<file path="src/rtl/decoder_nto2n_reg_if.sv">
// rtl/decoder_nto2n_reg_if.sv - request/response bundle for decoder_nto2n_reg
interface decoder_nto2n_reg_if #(
  parameter int N = 3
);
  localparam int W = 1 << N;

  logic         in_valid;
  logic         in_ready;
  logic [N-1:0] addr;
  logic         en;
  logic [1:0]   mode;
  logic         clr;
  logic [W-1:0] dout;
  logic         out_valid;
  logic         busy;

  modport master (
    output in_valid, addr, en, mode, clr,
    input  in_ready, dout, out_valid, busy
  );

  modport slave (
    input  in_valid, addr, en, mode, clr,
    output in_ready, dout, out_valid, busy
  );
endinterface

</file>
<file path="src/rtl/decoder_nto2n_reg.sv">
// rtl/decoder_nto2n_reg.sv - registered N-to-2^N decoder with handshake and output hold
module decoder_nto2n_reg #(
  parameter int N    = 3,
  parameter int HOLD = 1
) (
  input  logic                clk,
  input  logic                rst,
  decoder_nto2n_reg_if.slave  bus
);
  localparam int W  = 1 << N;
  localparam int CW = $clog2(HOLD + 1);
  localparam logic [W-1:0]  ONE   = {{(W-1){1'b0}}, 1'b1};
  localparam logic [CW-1:0] CNT_1 = {{(CW-1){1'b0}}, 1'b1};
  localparam logic [CW-1:0] CNT_H = CW'(HOLD);

  typedef enum logic {S_IDLE, S_HOLD} state_t;

  state_t        state_q, state_d;
  logic [CW-1:0] cnt_q, cnt_d;
  logic [W-1:0]  dout_q, dout_d;
  logic          acc_q, acc_d;

  logic          in_ready;
  logic          accept;
  logic [W-1:0]  base;
  logic [W-1:0]  onehot;
  logic [W-1:0]  thermo;

  assign in_ready = (state_q == S_IDLE) || (cnt_q == CNT_1);
  assign accept   = bus.in_valid && in_ready;

  always_comb begin
    state_d = state_q;
    cnt_d   = cnt_q;
    dout_d  = dout_q;
    acc_d   = acc_q;

    // clr lands before any new decode so accumulate starts from zero
    base   = bus.clr ? '0 : dout_q;
    onehot = ONE << bus.addr;
    thermo = onehot | (onehot - ONE);

    if (accept) begin
      state_d = S_HOLD;
      cnt_d   = CNT_H;
      acc_d   = (bus.mode == 2'b10);
      if (!bus.en) begin
        dout_d = (bus.mode == 2'b10) ? base : '0;
      end else begin
        case (bus.mode)
          2'b01:   dout_d = thermo;
          2'b10:   dout_d = base | onehot;
          default: dout_d = onehot;
        endcase
      end
    end else begin
      dout_d = base;
      if (state_q == S_HOLD) begin
        if (cnt_q == CNT_1) begin
          state_d = S_IDLE;
          cnt_d   = '0;
          // only accumulate results survive the end of the hold window
          if (!acc_q) dout_d = '0;
        end else begin
          cnt_d = cnt_q - CNT_1;
        end
      end
    end
  end

  always_ff @(posedge clk or posedge rst) begin
    if (rst) begin
      state_q <= S_IDLE;
      cnt_q   <= '0;
      dout_q  <= '0;
      acc_q   <= 1'b0;
    end else begin
      state_q <= state_d;
      cnt_q   <= cnt_d;
      dout_q  <= dout_d;
      acc_q   <= acc_d;
    end
  end

  assign bus.in_ready  = in_ready;
  assign bus.dout      = dout_q;
  assign bus.out_valid = (state_q == S_HOLD);
  assign bus.busy      = (state_q == S_HOLD);
endmodule

</file>
<file path="src/flat_wrapper.sv">
// flat-port wrapper written by rule: the top's interface ports become plain ports
module decoder_nto2n_reg_flat 
#(
  parameter int N    = 3,
  parameter int HOLD = 1
)
  (clk, rst, bus_in_valid, bus_addr, bus_en, bus_mode, bus_clr, bus_in_ready, bus_dout, bus_out_valid, bus_busy);
  decoder_nto2n_reg_if #(.N(N)) bus_i ();
  input  logic clk;
  input  logic rst;
  input wire logic [$bits(bus_i.in_valid)-1:0] bus_in_valid;
  input wire logic [$bits(bus_i.addr)-1:0] bus_addr;
  input wire logic [$bits(bus_i.en)-1:0] bus_en;
  input wire logic [$bits(bus_i.mode)-1:0] bus_mode;
  input wire logic [$bits(bus_i.clr)-1:0] bus_clr;
  output wire logic [$bits(bus_i.in_ready)-1:0] bus_in_ready;
  output wire logic [$bits(bus_i.dout)-1:0] bus_dout;
  output wire logic [$bits(bus_i.out_valid)-1:0] bus_out_valid;
  output wire logic [$bits(bus_i.busy)-1:0] bus_busy;
  assign bus_i.in_valid = bus_in_valid;
  assign bus_i.addr = bus_addr;
  assign bus_i.en = bus_en;
  assign bus_i.mode = bus_mode;
  assign bus_i.clr = bus_clr;
  assign bus_in_ready = bus_i.in_ready;
  assign bus_dout = bus_i.dout;
  assign bus_out_valid = bus_i.out_valid;
  assign bus_busy = bus_i.busy;
  decoder_nto2n_reg #(.N(N), .HOLD(HOLD)) u_core (.clk(clk), .rst(rst), .bus(bus_i));
endmodule
</file>
<file path="config.mk">
export PLATFORM = ihp-sg13g2
export DESIGN_NAME = decoder_nto2n_reg_flat
export DESIGN_NICKNAME = d
export VERILOG_FILES = /design/src/rtl/decoder_nto2n_reg_if.sv /design/src/rtl/decoder_nto2n_reg.sv /design/src/flat_wrapper.sv
export SDC_FILE = /design/constraint.sdc
export NUM_CORES = 1
export LEC_CHECK = 0
export ABC_CLOCK_PERIOD_IN_PS = 1300
export BUFFER_PORTS_ARGS = -buffer_cell sg13g2_buf_2
export CAP_MARGIN = 30
export CORE_AREA = 18 18 81 84
export DETAILED_ROUTE_END_ITERATION = 8
export DIE_AREA = 0 0 99 102
export GPL_TIMING_DRIVEN = 0
export PLACE_DENSITY = 0.45
export SYNTH_ARGS = -nofsm -noshare
export SYNTH_HDL_FRONTEND = slang
export SYNTH_SLANG_ARGS = --single-unit
</file>
<file path="constraint.sdc">
create_clock -name clk -period 1.3 [get_ports clk]
set_input_delay 0.26 -clock clk [delete_from_list [all_inputs] [get_ports clk]]
set_output_delay 0.26 -clock clk [all_outputs]
set_load 0.01 [all_outputs]
</file>
# Yosys cells after proc, flatten, opt, wreduce, memory -nomap -nowiden
# Cells that the tools add are included.
[word_totals]
reg_bits = 11
in_bits = 10
output_inout_bits = 11
elab_cells = 29
[op_classes]
add_sub_neg = 2
eq_ne = 2
n_shift = 1
n_mux = 14
bitwise_logic = 3
reduce_logical = 3
[op_table]
columns = ["cell", "n"]
rows = [
  ["$mux W8", 7],
  ["$or A8 B8 Y8", 2],
  ["$pmux W8 S2", 1],
  ["$shl A1 B3 Y8 const A", 1],
  ["$sub A8 B1 Y8 const B", 1],
  ["$mux W1", 6],
  ["$eq A2 B1 Y1 const B", 1],
  ["$eq A2 B2 Y1 const B", 1],
  ["$reduce_bool A2 Y1", 1],
  ["$logic_and A1 B1 Y1", 1],
  ["$logic_or A1 B1 Y1", 1],
  ["$not A1 Y1", 1],
  ["$sub A1 B1 Y1 const B", 1],
]

# Logic depth before layout (Yosys ltp)
# Gate-level depths: netlist of the first run.
[depth]
ltp_word = 6
mapped_depth = 5
ltp_nobuf = 4

# Least setup slack after synthesis of the first run
# No wires, ideal clock.
[synth_timing]
path_type = "input-to-reg"
startpoint = "input port bus_mode[1]"
endpoint = "register u_core.dout_q[2], in the netlist u_core.bus.dout[2]"
arrival_time_ns = 0.670
required_ns = 1.173
path_slack_ns = 0.503
cell_stages = 4
path_buffers = 0
cell_sequence = "nand2b_1 > a221oi_1 > nand3_1 > o21ai_1"
[synth_via]
elab_chain_cells = 4
word_cells_on_any_way = 6
classes_between = "2 x eq/ne; 4 x mux"
[synth_rtl]
columns = ["element", "line", "rtl"]
rows = [
  ["start: declaration", "flat_wrapper.sv:14", "input wire logic [$bits(bus_i.mode)-1:0] bus_mode;"],
  ["$eq A2 B2 Y1 / $eq A2 B1 Y1 (equally long branches)", "decoder_nto2n_reg.sv:48, decoder_nto2n_reg.sv:50", ""],
  ["$pmux W8 S2 / $mux W8 (equally long branches)", "decoder_nto2n_reg.sv:50, decoder_nto2n_reg.sv:48", ""],
  ["$mux W8 *", "decoder_nto2n_reg.sv:47", "if (!bus.en) begin"],
  ["$mux W8 *", "decoder_nto2n_reg.sv:43", "if (accept) begin"],
  ["net u_core.dout_d[2]", "decoder_nto2n_reg.sv:20", "logic [W-1:0] dout_q, dout_d;"],
  ["end signal: assignment", "decoder_nto2n_reg.sv:80", "dout_q <= dout_d;"],
  ["end: declaration", "decoder_nto2n_reg.sv:20", ""],
]
# Mark *: on every way through the listed nets, which the timed path passes. The rest lies on a longest branch.
# A chain may end at the register's enable or synchronous reset.

# Final worst setup path of the first run
[layout_timing]
startpoint = "register u_core.state_q, in the netlist u_core.bus.busy"
endpoint = "output port bus_in_ready"
[layout_via]
elab_chain_cells = 2
[layout_rtl]
columns = ["element", "line", "rtl"]
rows = [
  ["start: declaration", "decoder_nto2n_reg.sv:18", "state_t state_q, state_d;"],
  ["start signal: assignment", "decoder_nto2n_reg.sv:78", "state_q <= state_d;"],
  ["$not A1 Y1", "decoder_nto2n_reg.sv:29", "assign in_ready = (state_q == S_IDLE) || (cnt_q == CNT_1);"],
  ["$logic_or A1 B1 Y1", "decoder_nto2n_reg.sv:29", ""],
  ["end: declaration", "flat_wrapper.sv:16", "output wire logic [$bits(bus_i.in_ready)-1:0] bus_in_ready;"],
]
# No other way between the ends.

==> results of run 1 <==
[flip-flops by register name, indices dropped and copies added, names as in the netlist]
register         count
u_core.bus.dout      8
u_core.acc_q         1
u_core.bus.busy      1
u_core.cnt_q         1
[power breakdown]
| part | total (mW) | switching, mW | internal, mW |
|---|---|---|---|
| clock | 0.121 | 0.0728 | 0.0485 |
| combinational | 0.0866 | 0.0429 | 0.0437 |
| sequential | 0.485 | 0.00851 | 0.476 |
| total | 0.693 | 0.124 | 0.568 |
[cells in the mapped netlist, drive strengths merged]
cell type  number  area [um2]
or2             1        9.07
nor2b           5        45.4
o21ai          12         109
nand3b          1        12.7
nand2b          4        41.7
a221oi          1        14.5
a21oi           1        9.07
buf             2        21.8
and4            1        14.5
nand2           7        54.4
nor3            1        9.07
nand3           2        18.1
mux2            3        56.2
inv            10        54.4
and2            1        9.07
dfrbpq         11         539
[cells by family (layout without fill, tap and decap cells)]
family	Yosys count	in the layout	share of synthesized area, %
buf+inv	12	37	7.49
flops	11	11	52.9
mux	3	3	5.53
simple gates	23	23	21.0
compound gates	14	14	13.0
[worst min path at each step]
stage                  startpoint                  to
2_1_floorplan  u_core.bus.dout[6]  u_core.bus.dout[6]
3_3_place_gp   u_core.bus.dout[7]  u_core.bus.dout[7]
3_5_place_dp   u_core.bus.dout[6]  u_core.bus.dout[6]
4_1_cts               bus_addr[1]  u_core.bus.dout[6]
5_1_grt              bus_in_valid     u_core.bus.busy
6_report              bus_addr[1]  u_core.bus.dout[6]
[area by class of cell]
class	count	area share, %
plain buffers	2	1.76
clock buffers	3	2.20
clock inverters	1	0.439
inverters	10	4.39
multi-input cells	40	32.5
flip-flops and latches	11	43.5
repair buffers	21	15.2
[stage by stage]
step | utilization, % | area (um2)
2_1_floorplan | - | 1020
3_3_place_gp | 29.9 | 1200
3_5_place_dp | 30.1 | 1210
4_1_cts | 30.9 | 1240
5_1_grt | 30.9 | 1240
6_report | 30.9 | 1240
[per-layer routing]
metal | up-vias | wire, um | track usage [%]
Metal1 | 265 | - | -
Metal2 | 197 | 1120 | 7.76
Metal3 | 2 | 883 | 5.05
Metal4 | 0 | 14 | 0
Metal5 | - | 0 | 0
[critical path: cells and delay by family, from the launching register on]
kind / cells / cell delay [ns]
buffers and inverters: 1 / 0.11
AND/OR/NAND/NOR: 1 / 0.12
flip-flops: 1 / 0.25
==> flow_summary_export.csv, run 1 <==
group,metric,value,unit
critical_path,cp.required,1.04,ns
clocking,cts_setup_buffers,0,
critical_path,max_stage_delay,0.25,ns
die,tap_cells,0,
timing,clock_skew,0.00395,ns
clocking,clkSlewWorstSetupHoldPaths,0.07,ns
route,final_antenna_net_count,0,
critical_path,ff2ff_path_depth,5,
power_and_ir_drop,pwr_density_cell,559,nW/um2
layout,multi_input_area,403,um2
power_and_ir_drop,finalPower,693,uW
timing,drv_fanout,0,
clocking,cts_tree,"done",
layout,n_fill_cell,286,
die,initial_core_util,25.4,%
critical_path,arrival,0.65,ns
layout,layoutNonFillerInstCount,88,
placed_design,port_buffers,20,
placed_design,place_inst,84,
critical_path,worstSetupStartpointType,"register",
die,pin_count,21,
critical_path,path_class,"register to primary output",
layout,seqCellArea,539,um2
timing,setup_viol,0,
run_status,status,"complete, no violations",
critical_path,crit_fanout,6,
timing,fin_crit,0.914,ns
layout,nets,99,
placed_design,gp_congestion,0.478,
timing,maxSlewViolCount,0,
layout,syn_to_final_growth,21.7,%
route,vias_per_cell,5.27,
placed_design,dp_hpwl,1580,um
clocking,clk_latency,0.17,ns
die,fp-row-count,17,
route,drt_iter0_drc,19,
logic_synthesis,synth_cell_types,20,
clocking,clockBufferDepth,2,
die,die_h,102,um
logic_synthesis,syn_nets,73,
global_route,first_global_vias,516,
critical_path,cp-startpoint,"u_core.bus.busy",
global_route,antenna_found_initial,0,
logic_synthesis,netlist_instances,63,
critical_path,crit_end,"bus_in_ready",
clocking,post_cts_resized,0,
critical_path,timing.rr.start,"u_core.cnt_q",
clocking,root_buffer,"buf_2",
timing,tns,0,ns
timing,tightest_slew,0.239,ns
timing,hold_viol,0,
logic_synthesis,yosys_warnings,1,
route,drt_first_pass_iters,4,
global_route,grt_max_degree,9,
route,routedWlPerCell,22.9,um
clocking,numClockSinks,11,
global_route,grt.total_usage,3.14,%
clocking,cts_hold_buf,0,
layout,final_cell_mix,"buf_2, o21ai_1, inv_1, dfrbpq_1, nand2_1",
timing,period_share,70.3,%
global_route,grt_pass1_wl,3260,um
timing,rsz0062_at_grt,"false",
die,dieArea,10100,um2
logic_synthesis,netlist_area,1020,um2
global_route,grt-ovfl-total,0,
logic_synthesis,ys_ff_latch,11,
timing,finalWorstSetupSlack,0.386,ns
placed_design,pre_cts_slack,0.335,ns
logic_synthesis,synth_area_per_cell,16.2,um2
power_and_ir_drop,ir_drop,2100,uV
job,maxCapViolCount,0,
power_and_ir_drop,p_leak,176,nW
route,vias,464,
hold_path,min_delay_path_depth,3,
hold_path,hp-class,"primary input to register",
die,core,4010,um2
die,die_w,99,um
critical_path,path_cells,"nand2b_2 > buf_2",
layout,final_common_cell,"buf_2",
critical_path,r2r_end,"u_core.bus.dout[3]",
clocking,htreeDepth,1,
layout,drive_gt1_share,30.7,%
timing,fmax,1090,MHz
timing,slew_headroom,90.5,%
critical_path,critPathSlowestCell,"dfrbpq_1",
critical_path,cp-end-kind,"primary output",
timing,hold_slack,0.282,ns
critical_path,ff2ff_setup_slack,0.45,ns
clocking,cts_made_buffers,3,
route,wirelength,2020,um
layout,antenna_cells,0,
logic_synthesis,ys_seq_area_share,52.9,%
route,drc,0,
Note: power is estimated with default switching activity, not from simulation.
==> inputs of run 2 (changes only) <==
Settings changed: ABC_CLOCK_PERIOD_IN_PS 1300 to 860.
Clock period 1.3 ns to 0.86 ns, I/O delays scaled along.
==> run 2 against run 1 <==
Total power rose by 52%. Critical path depth did not move. Final cell count rose by 2.3%. Routed wire length rose by 0.50%. Non-clock buffer count rose by 2. Clock-buffer cell count did not move. Core utilization rose by 0.50 points. Combinational power rose by 55%.
==> flow_summary_export.csv, run 2 (same netlist as run 1, synthesis figures left out) <==
group,metric,value,unit
run_status,status,"complete, no violations",
power_and_ir_drop,power.internal,864,uW
critical_path,path_class,"register to primary output",
global_route,first_global_vias,516,
route,vias_per_cell,5.24,
hold_path,min_delay_path_depth,2,
route,final_antenna_net_count,0,
layout,final_cell_mix,"buf_2, o21ai_1, inv_1",
clocking,cts_hold_buf,0,
timing,fin_crit,0.800,ns
power_and_ir_drop,p_seq_share,69.8,%
layout,syn_to_final_growth,23.7,%
route,drc,0,
die,die_w,99,um
global_route,grt.total_usage,3.14,%
power_and_ir_drop,power_switching,189,uW
placed_design,dpl_cell_area,1210,um2
critical_path,max_stage_delay,0.21,ns
power_and_ir_drop,pwr_density_cell,837,nW/um2
timing,tns,0,ns
timing,hold_viol,0,
job,maxCapViolCount,0,
critical_path,ff2ff_path_depth,5,
critical_path,timing.rr.start,"u_core.cnt_q",
critical_path,crit_family,"flip-flops",
clocking,root_buffer,"buf_2",
timing,rsz0062_at_grt,"true",
power_and_ir_drop,p_leak,174,nW
critical_path,path_cells,"nand2b_2 > buf_2",
timing,period_share,93.0,%
die,initial_core_util,25.4,%
clocking,cts_made_buffers,3,
die,core,4010,um2
die,dieArea,10100,um2
timing,fmax,1250,MHz
route,drt_iter0_drc,17,
route,drt_first_pass_iters,4,
power_and_ir_drop,p_comb_share,12.8,%
layout,final_area,1260,um2
route,vias,472,
critical_path,path_depth,2,
timing,setup_viol,0,
global_route,grt-ovfl-total,0,
layout,final_common_cell,"buf_2",
global_route,grt_pass1_wl,3260,um
hold_path,hp-start,"bus_in_valid",
power_and_ir_drop,finalPower,1.05,mW
clocking,clk_latency,0.17,ns
clocking,numClockSinks,11,
layout,largest_reg_flops,8,
placed_design,dp_hpwl,1580,um
timing,slew_headroom,90.3,%
power_and_ir_drop,switching_share,18.0,%
timing,tightest_slew,0.243,ns
power_and_ir_drop,p_clk_share,17.5,%
global_route,grt_max_degree,9,
layout,drive_gt1_share,33.3,%
layout,layoutNonFillerInstCount,90,
clocking,cts_tree,"done",
critical_path,cp.required,0.69,ns
timing,clock_skew,0.00373,ns
route,routedWlPerCell,22.5,um
placed_design,gp_congestion,0.478,
critical_path,cp-end-kind,"primary output",
layout,nets,101,
global_route,antenna_found_initial,0,
placed_design,place_inst,84,
die,die_h,102,um
timing,drv_fanout,0,
critical_path,worstSetupStartpointType,"register",
die,pin_count,21,
clocking,clkSlewWorstSetupHoldPaths,0.06,ns
die,fp-row-count,17,
route,wirelength,2030,um
clocking,clockBufferDepth,2,
critical_path,critPathSlowestCell,"dfrbpq_2",
critical_path,arrival,0.63,ns
critical_path,ff2ff_setup_slack,0.07,ns
critical_path,r2r_end,"u_core.bus.dout[3]",
power_and_ir_drop,ir_drop,3870,uV
placed_design,port_buffers,20,
critical_path,crit_buf_inv,1,
hold_path,min_to,"u_core.bus.busy",
timing,maxSlewViolCount,0,
clocking,htreeDepth,1,
die,tap_cells,0,
critical_path,crit_fanout,6,
layout,antenna_cells,0,
hold_path,hp-class,"primary input to register",
layout,n_fill_cell,286,
-- run 2: power groups by stage --
stage / clock [mW] / sequential [mW] / combinational, mW
after floorplan: 0 / 0.747 / 0.0727
after global placement: 0 / 0.745 / 0.133
after detailed placement: 0 / 0.746 / 0.134
after CTS: 0.192 / 0.734 / 0.135
after global routing: 0.218 / 0.736 / 0.152
final: 0.184 / 0.735 / 0.134
-- run 2: worst reg2reg max path, stage delays in order (launching register included) --
cell and delay (ns):
dfrbpq_2 0.21, nand2b_2 0.12, nand2_2 0.05, o21ai_1 0.09, buf_4 0.14, o21ai_1 0.06
-- run 2: repair_timing --
action | CTS | global route
setup buffers | 0 | 2
resized for setup | 1 | 2
pin swaps | 0 | 3
setup endpoints to repair | 2 | 9
-- run 2: worst max-delay path by stage --
stage / start / end / slack [ns]
6_report: u_core.cnt_q / bus_in_ready / 0.06
5_1_grt: u_core.cnt_q / u_core.bus.dout[3] / -0.01
4_1_cts: u_core.bus.busy / bus_in_ready / 0.009
3_5_place_dp: bus_mode[1] / u_core.bus.dout[2] / -0.02
3_3_place_gp: bus_mode[1] / u_core.bus.dout[2] / -0.01
2_1_floorplan: u_core.cnt_q / u_core.bus.dout[0] / 0.10
-- run 2: metrics by stage --
| step | setup slack (ns) | hold WS, ns | utilization [%] |
|---|---|---|---|
| after global placement | -0.0136 | 0.290 | 29.9 |
| after global routing | -0.0149 | 0.188 | 31.4 |
| final | 0.0599 | 0.198 | 31.4 |
| after floorplan | 0.101 | 0.269 | - |
| after CTS | 0.00909 | 0.189 | 31.0 |
| after detailed placement | -0.0166 | 0.291 | 30.1 |
-- run 2: cell type report --
| class | instances | area, um2 | share of cell area, % |
|---|---|---|---|
| inverters | 10 | 54.4 | 4.32 |
| clock buffers | 3 | 27.2 | 2.16 |
| flip-flops and latches | 11 | 543 | 43.1 |
| clock inverters | 1 | 5.44 | 0.432 |
| multi-input cells | 40 | 405 | 32.1 |
| plain buffers | 2 | 21.8 | 1.73 |
| repair buffers | 23 | 203 | 16.1 |
-- run 2: per-layer routing --
layer	vias up	GRT usage, %	share of wire, %	wire length, um
Metal5	-	0	0	0
Metal4	0	0	0.69	14
Metal3	2	5.05	44	892
Metal2	202	7.76	55	1120
Metal1	268	-	-	-
==> inputs of run 3 (changes only) <==
Settings changed: ABC_CLOCK_PERIOD_IN_PS 860 to 800.
Clock period 0.86 ns to 0.8 ns, I/O delays scaled along.
==> run 3 against run 2 <==
The run now ends with setup timing unresolved. Clock-buffer cell count did not move. Routed wire length increased by 2.7%. Flip-flop and latch count stayed put.
==> flow_summary_export.csv, run 3 (same netlist as run 1, synthesis figures left out) <==
group,metric,value,unit
die,tap_cells,0,
layout,largest_reg_flops,8,
clocking,htreeDepth,1,
job,maxCapViolCount,0,
critical_path,path_cells,"buf_1 > inv_1 > a221oi_1 > buf_1 > o21ai_1 > o21ai_1",
power_and_ir_drop,p_clk_share,17.4,%
power_and_ir_drop,pwr_density_cell,889,nW/um2
timing,hold_viol,0,
critical_path,ff2ff_path_depth,6,
die,dieArea,10100,um2
timing,fin_crit,0.810,ns
clocking,cts_made_buffers,3,
power_and_ir_drop,p_comb_share,13.2,%
power_and_ir_drop,ir_drop,4190,uV
route,drt_first_pass_iters,4,
run_status,status,"complete, but fails checks",
hold_path,hp-class,"primary input to register",
power_and_ir_drop,p_leak,174,nW
run_status,violations,"setup timing",
timing,setup_viol,1,
timing,tightest_slew,0.241,ns
die,die_w,99,um
timing,maxSlewViolCount,0,
layout,layoutNonFillerInstCount,93,
hold_path,min_delay_path_depth,2,
route,wirelength,2080,um
timing,clock_skew,0.00303,ns
clocking,clockBufferDepth,2,
critical_path,ff2ff_setup_slack,-0.01,ns
critical_path,cp.required,0.84,ns
layout,drive_gt1_share,32.3,%
timing,rsz0062_at_grt,"true",
clocking,clk_latency,0.17,ns
global_route,grt_max_degree,9,
global_route,grt_pass1_wl,3320,um
die,pin_count,21,
global_route,grt.total_usage,3.19,%
critical_path,timing.rr.start,"u_core.cnt_q",
layout,final_common_cell,"buf_2",
global_route,antenna_found_initial,0,
global_route,grt-ovfl-total,0,
route,vias_per_cell,5.19,
route,vias,483,
timing,fmax,1230,MHz
layout,fin_util,31.9,%
critical_path,crit_fanout,4,
critical_path,worstSetupStartpointType,"register",
die,fp-row-count,17,
timing,slew_headroom,90.4,%
critical_path,cp-end-kind,"register",
timing,period_share,101,%
route,drc,0,
die,core,4010,um2
placed_design,port_buffers,20,
hold_path,hp-start,"bus_in_valid",
clocking,numClockSinks,11,
critical_path,r2r_end,"u_core.bus.dout[3]",
power_and_ir_drop,p_seq_share,69.4,%
timing,drv_fanout,0,
power_and_ir_drop,power.internal,933,uW
critical_path,max_stage_delay,0.21,ns
critical_path,arrival,0.85,ns
layout,antenna_cells,0,
timing,finalWorstSetupSlack,-0.0102,ns
layout,syn_to_final_growth,25.8,%
critical_path,path_class,"register to register",
route,drt_iter0_drc,23,
clocking,root_buffer,"buf_2",
layout,n_fill_cell,281,
hold_path,min_to,"u_core.bus.busy",
die,initial_core_util,25.4,%
placed_design,dp_hpwl,1580,um
placed_design,gp_congestion,0.478,
power_and_ir_drop,power_switching,206,uW
die,die_h,102,um
layout,nets,104,
clocking,cts_tree,"done",
power_and_ir_drop,switching_share,18.1,%
global_route,first_global_vias,528,
clocking,clkSlewWorstSetupHoldPaths,0.06,ns
clocking,cts_hold_buf,0,
route,final_antenna_net_count,0,
critical_path,critPathSlowestCell,"dfrbpq_2",
layout,final_cell_mix,"buf_2, o21ai_1, inv_1",
placed_design,place_inst,84,
timing,hold_slack,0.186,ns
route,routedWlPerCell,22.4,um
run 3: cell types whose count changed in the layout (fill, tap and decap cells not counted):
cell   change
buf_1      +3
run 3: cell type report:
type                            count  area, um2  area share, %
Clock inverter                      1       5.44          0.425
Inverter                           10       54.4           4.25
Multi-Input combinational cell     40        405           31.6
Sequential cell                    11        543           42.4
Buffer                              2       21.8           1.70
Timing Repair Buffer               26        225           17.6
Clock buffer                        3       27.2           2.12
run 3: worst max-delay path, delay by kind of cell (launching register included):
kind                   cells  cell delay, ns
AOI/OAI and AO/OA          3            0.27
buffers and inverters      3            0.21
DFF                        1            0.21
run 3: layer usage:
| layer | wire, um | up-vias | track usage, % |
|---|---|---|---|
| Metal1 | - | 274 | - |
| Metal4 | 14 | 0 | 0 |
| Metal3 | 907 | 2 | 5.13 |
| Metal2 | 1160 | 207 | 7.90 |
| Metal5 | 0 | - | 0 |
run 3: worst max path at each step:
stage / start / endpoint / slack [ns] / cells past startpoint
finish: u_core.cnt_q / u_core.bus.dout[3] / -0.01 / 6
floorplan: u_core.cnt_q / u_core.bus.dout[0] / 0.04 / 5
CTS: u_core.cnt_q / u_core.bus.dout[6] / 0.002 / 4
global placement: bus_mode[1] / u_core.bus.dout[2] / -0.06 / 5
detailed placement: bus_mode[1] / u_core.bus.dout[2] / -0.06 / 5
global route: u_core.cnt_q / u_core.bus.dout[2] / -0.09 / 5
run 3: through the flow:
step / instance area [um2] / setup slack [ns] / power (mW) / setup TNS, ns
after floorplan: 1020 / 0.0408 / 0.881 / 0
after global placement: 1200 / -0.0616 / 0.944 / -0.311
after detailed placement: 1210 / -0.0646 / 0.946 / -0.334
after CTS: 1260 / 0.00170 / 1.15 / 0
after global routing: 1280 / -0.0851 / 1.20 / -0.529
final: 1280 / -0.0102 / 1.14 / -0.0102
run 3: timing repair:
action,4_1_cts,5_1_grt
setup buffers,3,2
setup endpoints to repair,9,9
pin swaps,3,5
resized for setup,2,1
run 3: power groups by stage:
stage	combinational (mW)	sequential [mW]	clock, mW
floorplan	0.0781	0.803	0
global placement	0.143	0.801	0
detailed placement	0.144	0.802	0
CTS	0.151	0.790	0.207
global route	0.170	0.791	0.234
finish	0.150	0.790	0.198
